==> config.mk <==
export PLATFORM = asap7
export DESIGN_NAME = lcd_seg_streamer
export DESIGN_NICKNAME = d
export VERILOG_FILES = /design/src/rtl/lcd_seg_streamer.sv
export SDC_FILE = /design/constraint.sdc
export NUM_CORES = 1
export LEC_CHECK = 0
export CAP_MARGIN = 15
export CELL_PAD_IN_SITES_DETAIL_PLACEMENT = 1
export CELL_PAD_IN_SITES_GLOBAL_PLACEMENT = 2
export CORE_MARGIN = 2
export CORE_UTILIZATION = 35
export CORNER = TC
export DETAILED_ROUTE_END_ITERATION = 10
export DONT_BUFFER_PORTS = 1
export PLACE_DENSITY_LB_ADDON = 0.1
export SETUP_SLACK_MARGIN = 10.0
export SYNTH_ARGS = -nofsm -noshare
export SYNTH_HDL_FRONTEND = slang
export SYNTH_SLANG_ARGS = --single-unit
==> constraint.sdc <==
# times in ps, capacitances in fF
create_clock -name clk -period 350 [get_ports clk]
set_input_delay 70 -clock clk [delete_from_list [all_inputs] [get_ports clk]]
set_output_delay 70 -clock clk [all_outputs]
set_load 1 [all_outputs]
==> src/rtl/lcd_seg_streamer.sv <==
// Streams a snapshot of NUM_DIGITS 7-segment patterns as character codes over a
// valid/ready handshake, with optional leading-zero suppression.
module lcd_seg_streamer #(
  parameter int unsigned NUM_DIGITS = 4,
  parameter logic [7:0]  BLANK_CHAR = 8'h20
) (
  input  logic                    clk,
  input  logic                    rst_n,
  input  logic [7*NUM_DIGITS-1:0] seg_in,
  input  logic                    zero_blank,
  input  logic                    start,
  output logic [7:0]              char_out,
  output logic [3:0]              char_pos,
  output logic                    char_valid,
  input  logic                    char_ready,
  output logic                    busy,
  output logic                    done,
  output logic                    invalid
);

  localparam int unsigned SEG_W    = 7 * NUM_DIGITS;
  localparam logic [3:0]  LAST_POS = 4'(NUM_DIGITS - 1);
  localparam logic [6:0]  ZERO_PAT = 7'b1111110;

  typedef enum logic [1:0] {S_IDLE, S_SEND, S_DONE} state_t;

  state_t           r_state, w_state_n;
  logic [SEG_W-1:0] r_seg, w_seg_n;
  logic             r_zb, w_zb_n;
  logic             r_lead, w_lead_n;
  logic [3:0]       r_pos, w_pos_n;
  logic [7:0]       r_char, w_char_n;
  logic             r_valid, w_valid_n;
  logic             r_busy, w_busy_n;
  logic             r_done, w_done_n;
  logic             r_invalid, w_invalid_n;
  logic [9:0]       w_cur;
  logic             w_lead_after;
  logic [6:0]       w_dig [16];

  // Result: {undecodable, keeps leading-zero run alive, character code}
  function automatic logic [9:0] decode(input logic [6:0] seg);
    case (seg)
      7'b1111110: decode = {2'b01, 8'h30};
      7'b0110000: decode = {2'b00, 8'h31};
      7'b1101101: decode = {2'b00, 8'h32};
      7'b1111001: decode = {2'b00, 8'h33};
      7'b0110011: decode = {2'b00, 8'h34};
      7'b1011011: decode = {2'b00, 8'h35};
      7'b1011111: decode = {2'b00, 8'h36};
      7'b1110000: decode = {2'b00, 8'h37};
      7'b1111111: decode = {2'b00, 8'h38};
      7'b1111011: decode = {2'b00, 8'h39};
      7'b0000001: decode = {2'b00, 8'h2D};
      7'b0000000: decode = {2'b01, BLANK_CHAR};
      default:    decode = {2'b11, BLANK_CHAR};
    endcase
  endfunction

  function automatic logic [7:0] shown(input logic [6:0] seg, input logic zb,
                                       input logic lead, input logic last);
    logic [9:0] d;
    d = decode(seg);
    if (zb && lead && !last && (seg == ZERO_PAT)) shown = BLANK_CHAR;
    else                                          shown = d[7:0];
  endfunction

  // Fixed 16-entry view so a 4-bit position indexes it exactly
  for (genvar g = 0; g < 16; g++) begin : g_dig
    if (g < NUM_DIGITS) begin : g_used
      assign w_dig[g] = r_seg[7*g +: 7];
    end else begin : g_unused
      assign w_dig[g] = 7'd0;
    end
  end

  always_ff @(posedge clk or negedge rst_n) begin
    if (!rst_n) begin
      r_state   <= S_IDLE;
      r_seg     <= '0;
      r_zb      <= 1'b0;
      r_lead    <= 1'b0;
      r_pos     <= 4'd0;
      r_char    <= 8'h00;
      r_valid   <= 1'b0;
      r_busy    <= 1'b0;
      r_done    <= 1'b0;
      r_invalid <= 1'b0;
    end else begin
      r_state   <= w_state_n;
      r_seg     <= w_seg_n;
      r_zb      <= w_zb_n;
      r_lead    <= w_lead_n;
      r_pos     <= w_pos_n;
      r_char    <= w_char_n;
      r_valid   <= w_valid_n;
      r_busy    <= w_busy_n;
      r_done    <= w_done_n;
      r_invalid <= w_invalid_n;
    end
  end

  always_comb begin
    w_state_n    = r_state;
    w_seg_n      = r_seg;
    w_zb_n       = r_zb;
    w_lead_n     = r_lead;
    w_pos_n      = r_pos;
    w_char_n     = r_char;
    w_valid_n    = r_valid;
    w_busy_n     = r_busy;
    w_done_n     = 1'b0;
    w_invalid_n  = r_invalid;
    w_cur        = decode(w_dig[r_pos]);
    w_lead_after = r_lead & w_cur[8];
    case (r_state)
      S_IDLE: begin
        w_valid_n = 1'b0;
        w_busy_n  = 1'b0;
        if (start) begin
          w_state_n   = S_SEND;
          w_seg_n     = seg_in;
          w_zb_n      = zero_blank;
          w_lead_n    = 1'b1;
          w_pos_n     = 4'd0;
          w_char_n    = shown(seg_in[6:0], zero_blank, 1'b1, LAST_POS == 4'd0);
          w_valid_n   = 1'b1;
          w_busy_n    = 1'b1;
          w_invalid_n = 1'b0;
        end
      end
      S_SEND: begin
        if (char_ready) begin
          w_invalid_n = r_invalid | w_cur[9];
          w_lead_n    = w_lead_after;
          if (r_pos == LAST_POS) begin
            w_state_n = S_DONE;
            w_valid_n = 1'b0;
            w_done_n  = 1'b1;
          end else begin
            w_pos_n  = r_pos + 4'd1;
            w_char_n = shown(w_dig[r_pos + 4'd1], r_zb, w_lead_after,
                             (r_pos + 4'd1) == LAST_POS);
          end
        end
      end
      S_DONE: begin
        w_state_n = S_IDLE;
        w_valid_n = 1'b0;
        w_busy_n  = 1'b0;
      end
      default: begin
        w_state_n = S_IDLE;
        w_valid_n = 1'b0;
        w_busy_n  = 1'b0;
      end
    endcase
  end

  assign char_out   = r_char;
  assign char_pos   = r_pos;
  assign char_valid = r_valid;
  assign busy       = r_busy;
  assign done       = r_done;
  assign invalid    = r_invalid;

endmodule
==> parameters.txt, run 1 <==
Parameter                              Value

Synth
  Most common flop cell mapped by yosys ... DFFASRHQNx1
  Total of flip-flops plus latches after synthesis ... 46
  Count of mapped cells out of synthesis ... 377
  Total standard cell area after synthesis ... 51.1 um^2
  Area fraction of the dominant cell type after synthesis ... 34.1%
  Number of library cell types mapped by synthesis ... 41
  Fraction of registers with async set/reset ... 100%
  Part of the Yosys area used for sequential elements ... 34.1%
  Average size of a mapped cell ... 0.136 um^2
  Synthesis warning total ... 1
  Cell taking the most area after synthesis ... DFFASRHQNx1
  Top cells by area, synth ... DFFASRHQNx1, AO211x2, AO21x1, AND2x2, NAND2x1

Routing
  Total routed wirelength ... 1320 um
  Detailed-router iteration count before antenna repair ... 3
  Number of violations reported at the end of detailed-routing iteration 0 ... 78
  Via density per instance ... 6.88
  WL/cell ... 2.35 um
  Antenna-violating nets left ... 0
  Via Count ... 3859
  Number of remaining DRC errors ... 0

STA
  Hold Worst Slack ... 7.09 ps
  Min setup slack post-route ... -14.9 ps
  Number of endpoints failing setup at the final stage ... 7
  Worst Max-Slew Pin Slew ... 207 ps
  Max Clock Skew ... 4.57 ps
  Worst slew slack as a fraction of its limit ... 35.2%
  Unrepaired setup endpoints after global routing ... true
  Max Clock Freq ... 2740 MHz
  Post-layout min period ... 365 ps
  Final Hold Viols ... 0
  Final max-slew violation count ... 0
  Part of the cycle the worst path needs ... 104%

Floorplan
  Core Region ... 142 um^2
  I/O pin count ... 49
  Die outline height ... 16.1 um
  Total Die Area ... 259 um^2
  Starting density of the core ... 35.9%
  Number of standard-cell rows in the floorplan ... 44
  Die width ... 16.1 um

Finish
  Layout net count ... 505
  Final Util ... 43.5%
  Antenna diode instance count ... 0
  Number of fill cells ... 928
  Growth of design area from synthesis to finish ... 21.1%
  Share of post-route cells with drive strength above 1 ... 37.0%

CTS
  Clk Tree Root Cell ... BUFx4
  Number of buffers created by CTS ... 5
  Latest clock arrival within the worst-skew pair ... 62 ps
  TritonCTS clock tree ... done
  Total clock sinks ... 46
  Post-CTS clock slew at the launch and capture registers of the worst setup and hold paths ... 30 ps
  Count of H-tree levels built during CTS ... 2
  Clock buffer depth ... 2

Global routing
  Pin count of the biggest net entering global routing ... 47
  Total Routing Usage GR ... 6.16%
  First-pass GRT wire length ... 2040 um
  Number of global-route vias before repair ... 3660
  Aggregate global routing overflow ... 0

Pwr
  Worst voltage drop across the vdd grid ... 3900 uV
  P_sw ... 570 uW
  Sequential share of power ... 23.2%
  Leakage power ... 0.0452 uW
  Int Power ... 769 uW
  Switching share of power ... 42.6%
  Comb power frac ... 69.5%
  Power per standard cell area ... 21600 mW/mm^2
  Clock power share ... 7.3%

Placed design
  Detailed placement HPWL ... 1020 um
  Final Wtd Congestion ... 0.543
  Total of buffers placed on input and output ports ... 0

Worst setup path
  Required @ worst endpoint ... 407 ps
  Type of the setup path with the least slack ... reg2reg
  Data arrival time of the critical path ... 422 ps
  Setup slack of the worst register-to-register path ... -15 ps
  Largest fanout on the critical path ... 8
  Type of element launching the critical path ... flip-flop
  Crit end category ... flip-flop

Status
  Violations in the final reports ... negative setup slack
  Outcome ... complete, but fails checks

Hold path
  Hold Path Class ... in2reg

Run
  Reported max-cap violation count ... 0
-- stage by stage --
step | cells | total power, uW | TNS [ps] | worst slack [ps] | instance area [um^2]
5_1_grt | 561 | 1400 | -150 | -26.3 | 61.9
4_1_cts | 558 | 1330 | -56.5 | -14.2 | 61.5
3_3_place_gp | 539 | 1160 | -74.7 | -15.3 | 58.5
3_5_place_dp | 539 | 1170 | -105 | -18.8 | 58.5
6_report | 561 | 1340 | -73.7 | -14.9 | 61.9
2_1_floorplan | 423 | 977 | -3.67 | -2.29 | 53.5
-- cell families (layout without fill, tap and decap cells) --
logic type,Yosys count,after routing,synth area share [%]
simple gates,155,155,28.7
compound gates,114,114,28.7
other cells,2,48,0.171
buf+inv,57,107,7.36
flops,46,46,34.1
xor+xnor,3,3,0.970
-- per-layer routing --
layer	share of wire (%)	track usage, %	routed length [um]
M4	6.7	2.24	88
M2	40	13.3	530
M5	4.1	2.02	54
M6	0	0	0
M3	49	12.4	644
M7	0	0	0
-- critical path, stage by stage (launching register included) --
cell and delay, ps:
DFFASRHQNx1 66, BUFx6f 28, BUFx12f 22, NAND2x2 8, OA211x2 42, OA22x2 35, AND5x2 34, OR4x1 33
OR3x1 35, AO21x1 25, AO221x1 28
-- path summary, 6_finish.rpt --
check / from / end / cells after the start
setup / recovery: char_pos[1] / char_out[4] / 10
hold / removal: seg_in[12] / r_seg[12] / 1
setup reg to reg: char_pos[1] / char_out[4] / 10
hold reg to reg: char_out[3] / char_out[3] / 1
max in group asynchronous: rst_n / r_seg[2] / 1
min in group asynchronous: rst_n / char_pos[3] / 1
-- final cells by class --
cell class / instances / area [um^2] / share of cell area (%)
timing repair buffer: 64 / 6.66 / 10.8
sequential: 46 / 17.4 / 28.2
tap: 88 / 2.57 / 4.15
multi-input combinational: 272 / 30.6 / 49.4
clock inverter: 2 / 0.190 / 0.306
tie: 48 / 2.10 / 3.39
inverter: 35 / 1.63 / 2.64
clock buffer: 6 / 0.714 / 1.15
-- power by group through the flow --
stage	Combinational, uW	Sequential, uW	Clock (uW)
after CTS	915	312	100
after global placement	847	316	0
final	931	311	97.6
after floorplan	674	303	0
after global routing	973	317	105
after detailed placement	851	316	0
-- cells in the final DEF, fill, tap and decap left out, types with 9 or more instances in the layout --
cell         count
OA21x2          21
AO21x1          34
DFFASRHQNx1     46
NAND2x1         26
AO211x2         16
OA211x2         14
INVx1           33
BUFx3           51
TIEHIx1         46
OR4x1           10
AND3x1          20
AND4x1          11
NOR2x1          25
AND5x1           9
AND2x2          30
-- sequential cells by signal (all words and copies together), names as in the netlist --
| register | cells |
|---|---|
| r_seg | 28 |
| char_out | 6 |
| char_pos | 4 |
| r_state | 2 |
| busy | 1 |
| char_valid | 1 |
| done | 1 |
| invalid | 1 |
| r_lead | 1 |
| r_zb | 1 |
-- cells in the mapped netlist, types with 3 or more instances --
cell type,number
BUFx2,13
OA211x2,14
AO21x1,34
AND5x1,12
DFFASRHQNx1,46
AO211x2,16
AOI21x1,3
OR2x2,4
AND3x1,20
OAI21x1,7
OR4x1,10
OA21x2,21
BUFx4f,3
BUFx6f,3
INVx1,33
NAND2x1,28
NOR3x1,3
AOI211x1,7
OR3x1,6
AO221x1,3
AND4x1,11
AND2x2,32
NOR2x1,25
-- timing repair --
item | 4_1_cts | 5_1_grt
pin swaps | 19 | 12
resized for setup | 20 | 4
setup buffers | 8 | 2
hold endpoints to repair | 46 | 0
gates cloned | 3 | 1
endpoints found under the setup margin | 7 | 7
hold buffers | 1 | 0
Power figures use the tool's default switching activity.
==> inputs of run 2 (changes only) <==
PLACE_DENSITY = 0.84   (was unset)
PLACE_DENSITY_LB_ADDON = unset   (was 0.1)
==> parameters.txt, run 2 (synthesized netlist as in run 1, its figures left out) <==
Parameter                              Value

Hold path
  Hold Path Class ... in2reg (unchanged)
  Worst hold path cell count ... 1 (unchanged)
  Hold Startpoint ... seg_in[10] (was seg_in[12])
  End of the worst hold path ... r_seg[10] (was r_seg[12])

Worst setup path
  Setup slack of the worst register-to-register path ... -14 ps (was -15 ps)
  Logic depth of the worst register-to-register path ... 10 (unchanged)
  Crit end category ... flip-flop (unchanged)
  Largest fanout on the critical path ... 5 (was 8)
  Source of the worst register-to-register timing path ... char_pos[1] (unchanged)
  Crit path max-delay family ... compound AO/OA/AOI/OAI gates (unchanged)
  Required @ worst endpoint ... 406 ps (was 407 ps)
  Type of the setup path with the least slack ... reg2reg (unchanged)
  Chain of cells forming the critical path ... BUFx6f -> BUFx6f -> NAND2x1 -> OA211x2 -> OA22x2 -> AND5x2 -> OR4x1 -> OR3x1 -> AO21x1 -> AO221x1 (was BUFx6f -> BUFx12f -> NAND2x2 -> OA211x2 -> OA22x2 -> AND5x2 -> OR4x1 -> OR3x1 -> AO21x1 -> AO221x1)
  Type of element launching the critical path ... flip-flop (unchanged)
  CP dominant cell by count ... BUFx6f
  Slowest cell on the critical path ... DFFASRHQNx1 (unchanged)
  Data arrival time of the critical path ... 420 ps (was 422 ps)
  Worst reg2reg endpoint ... char_out[4] (unchanged)
  Worst path buffer plus inverter count ... 2 (unchanged)
  Largest stage delay on the critical path ... 66 ps (about the same)

Finish
  Layout net count ... 499 (was 505)
  Share of post-route cells with drive strength above 1 ... 35.8% (was 37.0%)
  Largest register by flop count ... r_seg (unchanged)
  Leading cell types in the layout, fill and taps excluded ... DFFASRHQNx1, TIEHIx1, BUFx3 (was BUFx3, DFFASRHQNx1, TIEHIx1)
  Antenna diode instance count ... 0 (unchanged)
  Final Util ... 43.0% (was 43.5%)
  Number of fill cells ... 904 (was 928)
  Growth of design area from synthesis to finish ... 19.7% (was 21.1%)
  Number of flip-flops under the largest register name ... 28 (unchanged)

STA
  Hold Worst Slack ... 11.7 ps (was 7.09 ps)
  Worst slew slack as a fraction of its limit ... 32.0% (was 35.2%)
  Worst Max-Slew Pin Slew ... 218 ps (was 207 ps)
  Unrepaired setup endpoints after global routing ... true (unchanged)
  Number of endpoints failing setup at the final stage ... 7 (unchanged)
  Max Clock Skew ... 3.42 ps (was 4.57 ps)
  Final Hold Viols ... 0 (unchanged)
  Min setup slack post-route ... -13.6 ps (was -14.9 ps)
  Final max-slew violation count ... 0 (unchanged)
  Post-layout min period ... 364 ps (was 365 ps)
  Max Clock Freq ... 2750 MHz (was 2740 MHz)
  Part of the cycle the worst path needs ... 104% (about the same)

Routing
  Detailed-router iteration count before antenna repair ... 4 (was 3)
  Number of violations reported at the end of detailed-routing iteration 0 ... 92 (was 78)
  Antenna-violating nets left ... 0 (unchanged)
  Total routed wirelength ... 1290 um (was 1320 um)
  Number of remaining DRC errors ... 0 (unchanged)
  Via Count ... 3940 (was 3859)
  Detailed-routed wire length on M4 ... 110 um (was 88 um)
  Detail Route M3 WL ... 617 um (was 644 um)
  Via density per instance ... 7.10 (was 6.88)
  Wire length the detailed router placed on M2 ... 514 um (was 530 um)
  WL/cell ... 2.32 um (was 2.35 um)

Global routing
  Pin count of the biggest net entering global routing ... 47 (unchanged)
  First-pass GRT wire length ... 2000 um (was 2040 um)
  Aggregate global routing overflow ... 0 (unchanged)
  Total Routing Usage GR ... 5.98% (was 6.16%)
  Number of global-route vias before repair ... 3713 (was 3660)

Floorplan
  Die width ... 16.1 um (unchanged)
  Number of standard-cell rows in the floorplan ... 44 (unchanged)
  Core Region ... 142 um^2 (unchanged)
  I/O pin count ... 49 (unchanged)
  Total Die Area ... 259 um^2 (unchanged)
  Die outline height ... 16.1 um (unchanged)
  Starting density of the core ... 35.9% (unchanged)

CTS
  Clk Tree Root Cell ... BUFx4 (unchanged)
  Clock buffer depth ... 2 (unchanged)
  TritonCTS clock tree ... done (unchanged)
  Post-CTS clock slew at the launch and capture registers of the worst setup and hold paths ... 26 ps (was 30 ps)
  Latest clock arrival within the worst-skew pair ... 59 ps (was 62 ps)
  Count of H-tree levels built during CTS ... 2 (unchanged)
  Number of buffers created by CTS ... 5 (unchanged)
  Total clock sinks ... 46 (unchanged)

Placed design
  Final Wtd Congestion ... 0.559 (was 0.543)
  Post-placement worst setup slack ... -29.3 ps (was -18.8 ps)
  Total of buffers placed on input and output ports ... 0 (unchanged)
  Detailed placement HPWL ... 983 um (was 1020 um)

Pwr
  Power per standard cell area ... 21500 mW/mm^2 (was 21600 mW/mm^2)
  Leakage power ... 0.0440 uW (was 0.0452 uW)
  Worst voltage drop across the vdd grid ... 3930 uV (was 3900 uV)

Run
  Reported max-cap violation count ... 0 (unchanged)

Status
  Outcome ... complete, but fails checks (unchanged)
  Violations in the final reports ... negative setup slack (unchanged)
run 2: metal layers:
metal | part of all wire [%] | track usage (%)
M6 | 0 | 0
M5 | 3.6 | 1.68
M7 | 0 | 0
M2 | 40 | 13.1
M3 | 48 | 11.8
M4 | 8.5 | 2.43
run 2: how the worst max path moves through the flow:
stage / startpoint / endpoint / slack (ps) / depth (start not counted)
floorplan: char_pos[1] / char_out[4] / -2 / 9
global placement: char_pos[1] / invalid / -24 / 9
detailed placement: char_pos[1] / invalid / -29 / 9
CTS: char_pos[1] / r_lead / -12 / 10
global route: char_pos[1] / char_out[4] / -20 / 10
finish: char_pos[1] / char_out[4] / -14 / 10
run 2: metrics by stage:
step	total power [uW]	std cells	instance area [um^2]	setup TNS (ps)
global route	1360	555	61.2	-124
finish	1320	555	61.2	-70.0
global placement	1130	529	57.7	-123
detailed placement	1140	529	57.7	-152
floorplan	977	423	53.5	-3.67
CTS	1310	554	61.1	-53.4
run 2: final cells by class:
| class | instances | area, um^2 | area share [%] |
|---|---|---|---|
| Multi-Input combinational cell | 272 | 30.6 | 50.0 |
| Sequential cell | 46 | 17.4 | 28.5 |
| Timing Repair Buffer | 57 | 5.89 | 9.62 |
| Tie cell | 48 | 2.10 | 3.43 |
| Inverter | 35 | 1.62 | 2.64 |
| Clock buffer | 8 | 0.962 | 1.57 |
| Timing Repair inverter | 1 | 0.0437 | 0.0715 |
| Tap cell | 88 | 2.57 | 4.19 |
run 2: worst reg2reg max path: cells and delay by family, from the launching register on:
family,cells,stage delay (ps)
AOI/OAI and AO/OA,4,131
DFF,1,66
and+or+nand+nor,4,112
buffers and inverters,2,50
run 2: power by group:
part	internal (uW)	leakage (uW)	switching (uW)
logic	461	0.0348	447
registers	244	0.00794	64.1
clock network	50.2	0.00121	49.1
total	756	0.0440	561
run 2: what timing repair did:
| item | in CTS | in global routing |
|---|---|---|
| setup buffers | 10 | 1 |
| pin swaps | 11 | 16 |
| hold buffers | 1 | 0 |
| hold endpoints to repair | 46 | 0 |
| resized for setup | 17 | 1 |
| endpoints found under the setup margin | 7 | 7 |
| cloned | 6 | 0 |
==> inputs of run 3 (changes only) <==
SETUP_SLACK_MARGIN = 2.0   (was 10.0)
==> parameters.txt, run 3 (synthesized netlist as in run 1, its figures left out) <==
Parameter                              Value

Status
  Outcome ... complete, but fails checks (unchanged)
  Violations in the final reports ... negative setup slack (unchanged)

Floorplan
  Total Die Area ... 259 um^2 (unchanged)
  Die width ... 16.1 um (unchanged)
  Starting density of the core ... 35.9% (unchanged)
  Die outline height ... 16.1 um (unchanged)
  Core Region ... 142 um^2 (unchanged)
  Number of standard-cell rows in the floorplan ... 44 (unchanged)
  I/O pin count ... 49 (unchanged)

STA
  Max Clock Skew ... 4.49 ps (was 3.42 ps)
  Final Hold Viols ... 0 (unchanged)
  Min setup slack post-route ... -21.5 ps (was -13.6 ps)
  Sum of negative setup slack ... -95.6 ps (was -70.0 ps)
  Unrepaired setup endpoints after global routing ... true (unchanged)
  Part of the cycle the worst path needs ... 106% (was 104%)
  Hold Worst Slack ... 11.2 ps (was 11.7 ps)
  Max Clock Freq ... 2690 MHz (was 2750 MHz)
  Worst Max-Slew Pin Slew ... 229 ps (was 218 ps)
  Number of endpoints failing setup at the final stage ... 7 (unchanged)
  Final max-slew violation count ... 0 (unchanged)
  Worst slew slack as a fraction of its limit ... 28.4% (was 32.0%)
  Post-layout min period ... 371 ps (was 364 ps)

Finish
  Number of flip-flops under the largest register name ... 28 (unchanged)
  Antenna diode instance count ... 0 (unchanged)
  Share of post-route cells with drive strength above 1 ... 36.4% (was 35.8%)
  Cell Count, Final, Fillers Out ... 560 (was 555)
  Most frequent standard cell in the layout excluding fill and tap cells ... BUFx3
  Largest register by flop count ... r_seg (unchanged)
  Leading cell types in the layout, fill and taps excluded ... BUFx3, DFFASRHQNx1, TIEHIx1 (was DFFASRHQNx1, TIEHIx1, BUFx3)
  Final Util ... 43.1% (was 43.0%)
  Growth of design area from synthesis to finish ... 20.0% (was 19.7%)
  Layout net count ... 504 (was 499)

Pwr
  Int Power ... 755 uW (was 756 uW)
  Comb power frac ... 69.5% (was 69.0%)
  Switching share of power ... 42.7% (was 42.6%)
  Power per standard cell area ... 21500 mW/mm^2 (about the same)
  Sequential share of power ... 23.7% (was 23.4%)
  P_sw ... 562 uW (was 561 uW)
  Leakage power ... 0.0441 uW (was 0.0440 uW)
  Worst voltage drop across the vdd grid ... 3730 uV (was 3930 uV)
  Clock power share ... 6.8% (was 7.5%)

Worst setup path
  Slowest cell on the critical path ... DFFASRHQNx1 (unchanged)
  Setup slack of the worst register-to-register path ... -21 ps (was -14 ps)
  Type of element launching the critical path ... flip-flop (unchanged)
  Data arrival time of the critical path ... 425 ps (was 420 ps)
  Largest fanout on the critical path ... 6 (was 5)
  CP dominant cell by count ... BUFx6f (unchanged)
  Type of the setup path with the least slack ... reg2reg (unchanged)
  Required @ worst endpoint ... 403 ps (was 406 ps)
  Crit end category ... flip-flop (unchanged)
  Chain of cells forming the critical path ... BUFx6f -> BUFx6f -> AND2x4 -> AO211x2 -> OA211x2 -> AND5x2 -> OR4x1 -> OR3x1 -> AO21x1 -> AO221x1 (was BUFx6f -> BUFx6f -> NAND2x1 -> OA211x2 -> OA22x2 -> AND5x2 -> OR4x1 -> OR3x1 -> AO21x1 -> AO221x1)
  Largest stage delay on the critical path ... 73 ps (was 66 ps)

Placed design
  Detailed placement HPWL ... 1000 um (was 983 um)
  Final Wtd Congestion ... 0.582 (was 0.559)
  Total of buffers placed on input and output ports ... 0 (unchanged)
  Instance count after placement with tap cells included ... 535 (was 529)

CTS
  TritonCTS clock tree ... done (unchanged)
  Post-CTS clock slew at the launch and capture registers of the worst setup and hold paths ... 26 ps (about the same)
  Clock buffer depth ... 2 (unchanged)
  Latest clock arrival within the worst-skew pair ... 59 ps (about the same)
  Total clock sinks ... 46 (unchanged)
  Count of H-tree levels built during CTS ... 2 (unchanged)
  Clk Tree Root Cell ... BUFx4 (unchanged)
  Number of buffers created by CTS ... 5 (unchanged)

Routing
  WL/cell ... 2.29 um (was 2.32 um)
  Number of remaining DRC errors ... 0 (unchanged)
  Detailed-router iteration count before antenna repair ... 4 (unchanged)
  Via density per instance ... 6.97 (was 7.10)
  Via Count ... 3902 (was 3940)
  Antenna-violating nets left ... 0 (unchanged)
  Total routed wirelength ... 1280 um (was 1290 um)
  Number of violations reported at the end of detailed-routing iteration 0 ... 90 (was 92)

Global routing
  Number of global-route vias before repair ... 3681 (was 3713)
  First-pass GRT wire length ... 1970 um (was 2000 um)
  Aggregate global routing overflow ... 0 (unchanged)
  Total Routing Usage GR ... 5.82% (was 5.98%)
  Pin count of the biggest net entering global routing ... 47 (unchanged)

Hold path
  Hold Path Class ... in2reg (unchanged)

Run
  Reported max-cap violation count ... 0 (unchanged)
==> run 3: path summary, 6_finish.rpt <==
| path | start | to | depth (start not counted) |
|---|---|---|---|
| worst max-delay path | char_pos[1] | char_out[4] | 10 |
| worst min-delay path | seg_in[7] | r_seg[7] | 1 |
| worst max register to register | char_pos[1] | char_out[4] | 10 |
| worst min register to register | char_out[3] | char_out[3] | 1 |
| max in group asynchronous | rst_n | r_seg[25] | 1 |
| min in group asynchronous | rst_n | done | 1 |
==> run 3: per-stage QoR <==
| stage | setup WS, ps | total power [uW] | instance area [um^2] |
|---|---|---|---|
| floorplan | -2.53 | 974 | 53.3 |
| global placement | -9.45 | 1140 | 58.1 |
| detailed placement | -15.2 | 1160 | 58.1 |
| CTS | -15.1 | 1290 | 60.3 |
| global route | -28.9 | 1370 | 61.3 |
| finish | -21.5 | 1320 | 61.3 |
==> run 3: area by class of cell <==
type	instances	area, um^2
Timing Repair Buffer	63	6.23
Sequential cell	46	17.4
Tie cell	48	2.10
Multi-Input combinational cell	272	30.5
Tap cell	88	2.57
Clock inverter	2	0.146
Inverter	35	1.63
Clock buffer	6	0.685
Fill cell	903	81.1
==> run 3: power groups by stage <==
stage | clock network, uW | logic (uW) | registers [uW]
after floorplan | 0 | 671 | 303
after global placement | 0 | 829 | 314
after detailed placement | 0 | 843 | 315
after CTS | 91.5 | 884 | 311
after global routing | 95.1 | 957 | 317
final | 89.1 | 916 | 312
==> run 3: metal layers <==
layer  routed length, um  global-route usage, %
M4                   116                   2.40
M7                     0                      0
M3                   618                   11.6
M5                    49                   1.61
M6                     0                      0
M2                   495                   12.6
==> run 3: what timing repair did <==
action                                  in CTS  in global routing
pin swaps                                   12                 15
endpoints found under the hold margin       46                  0
hold buffers                                 1                  0
resized for setup                           11                  9
setup buffers                                7                  7
endpoints found under the setup margin       7                  7
gates cloned                                 1                  1
==> run 3: critical path, delay by kind of cell, from the launching register on <==
kind	cells	cell delay, ps
compound gates	4	126
simple gates	4	113
flops	1	73
buf+inv	2	50
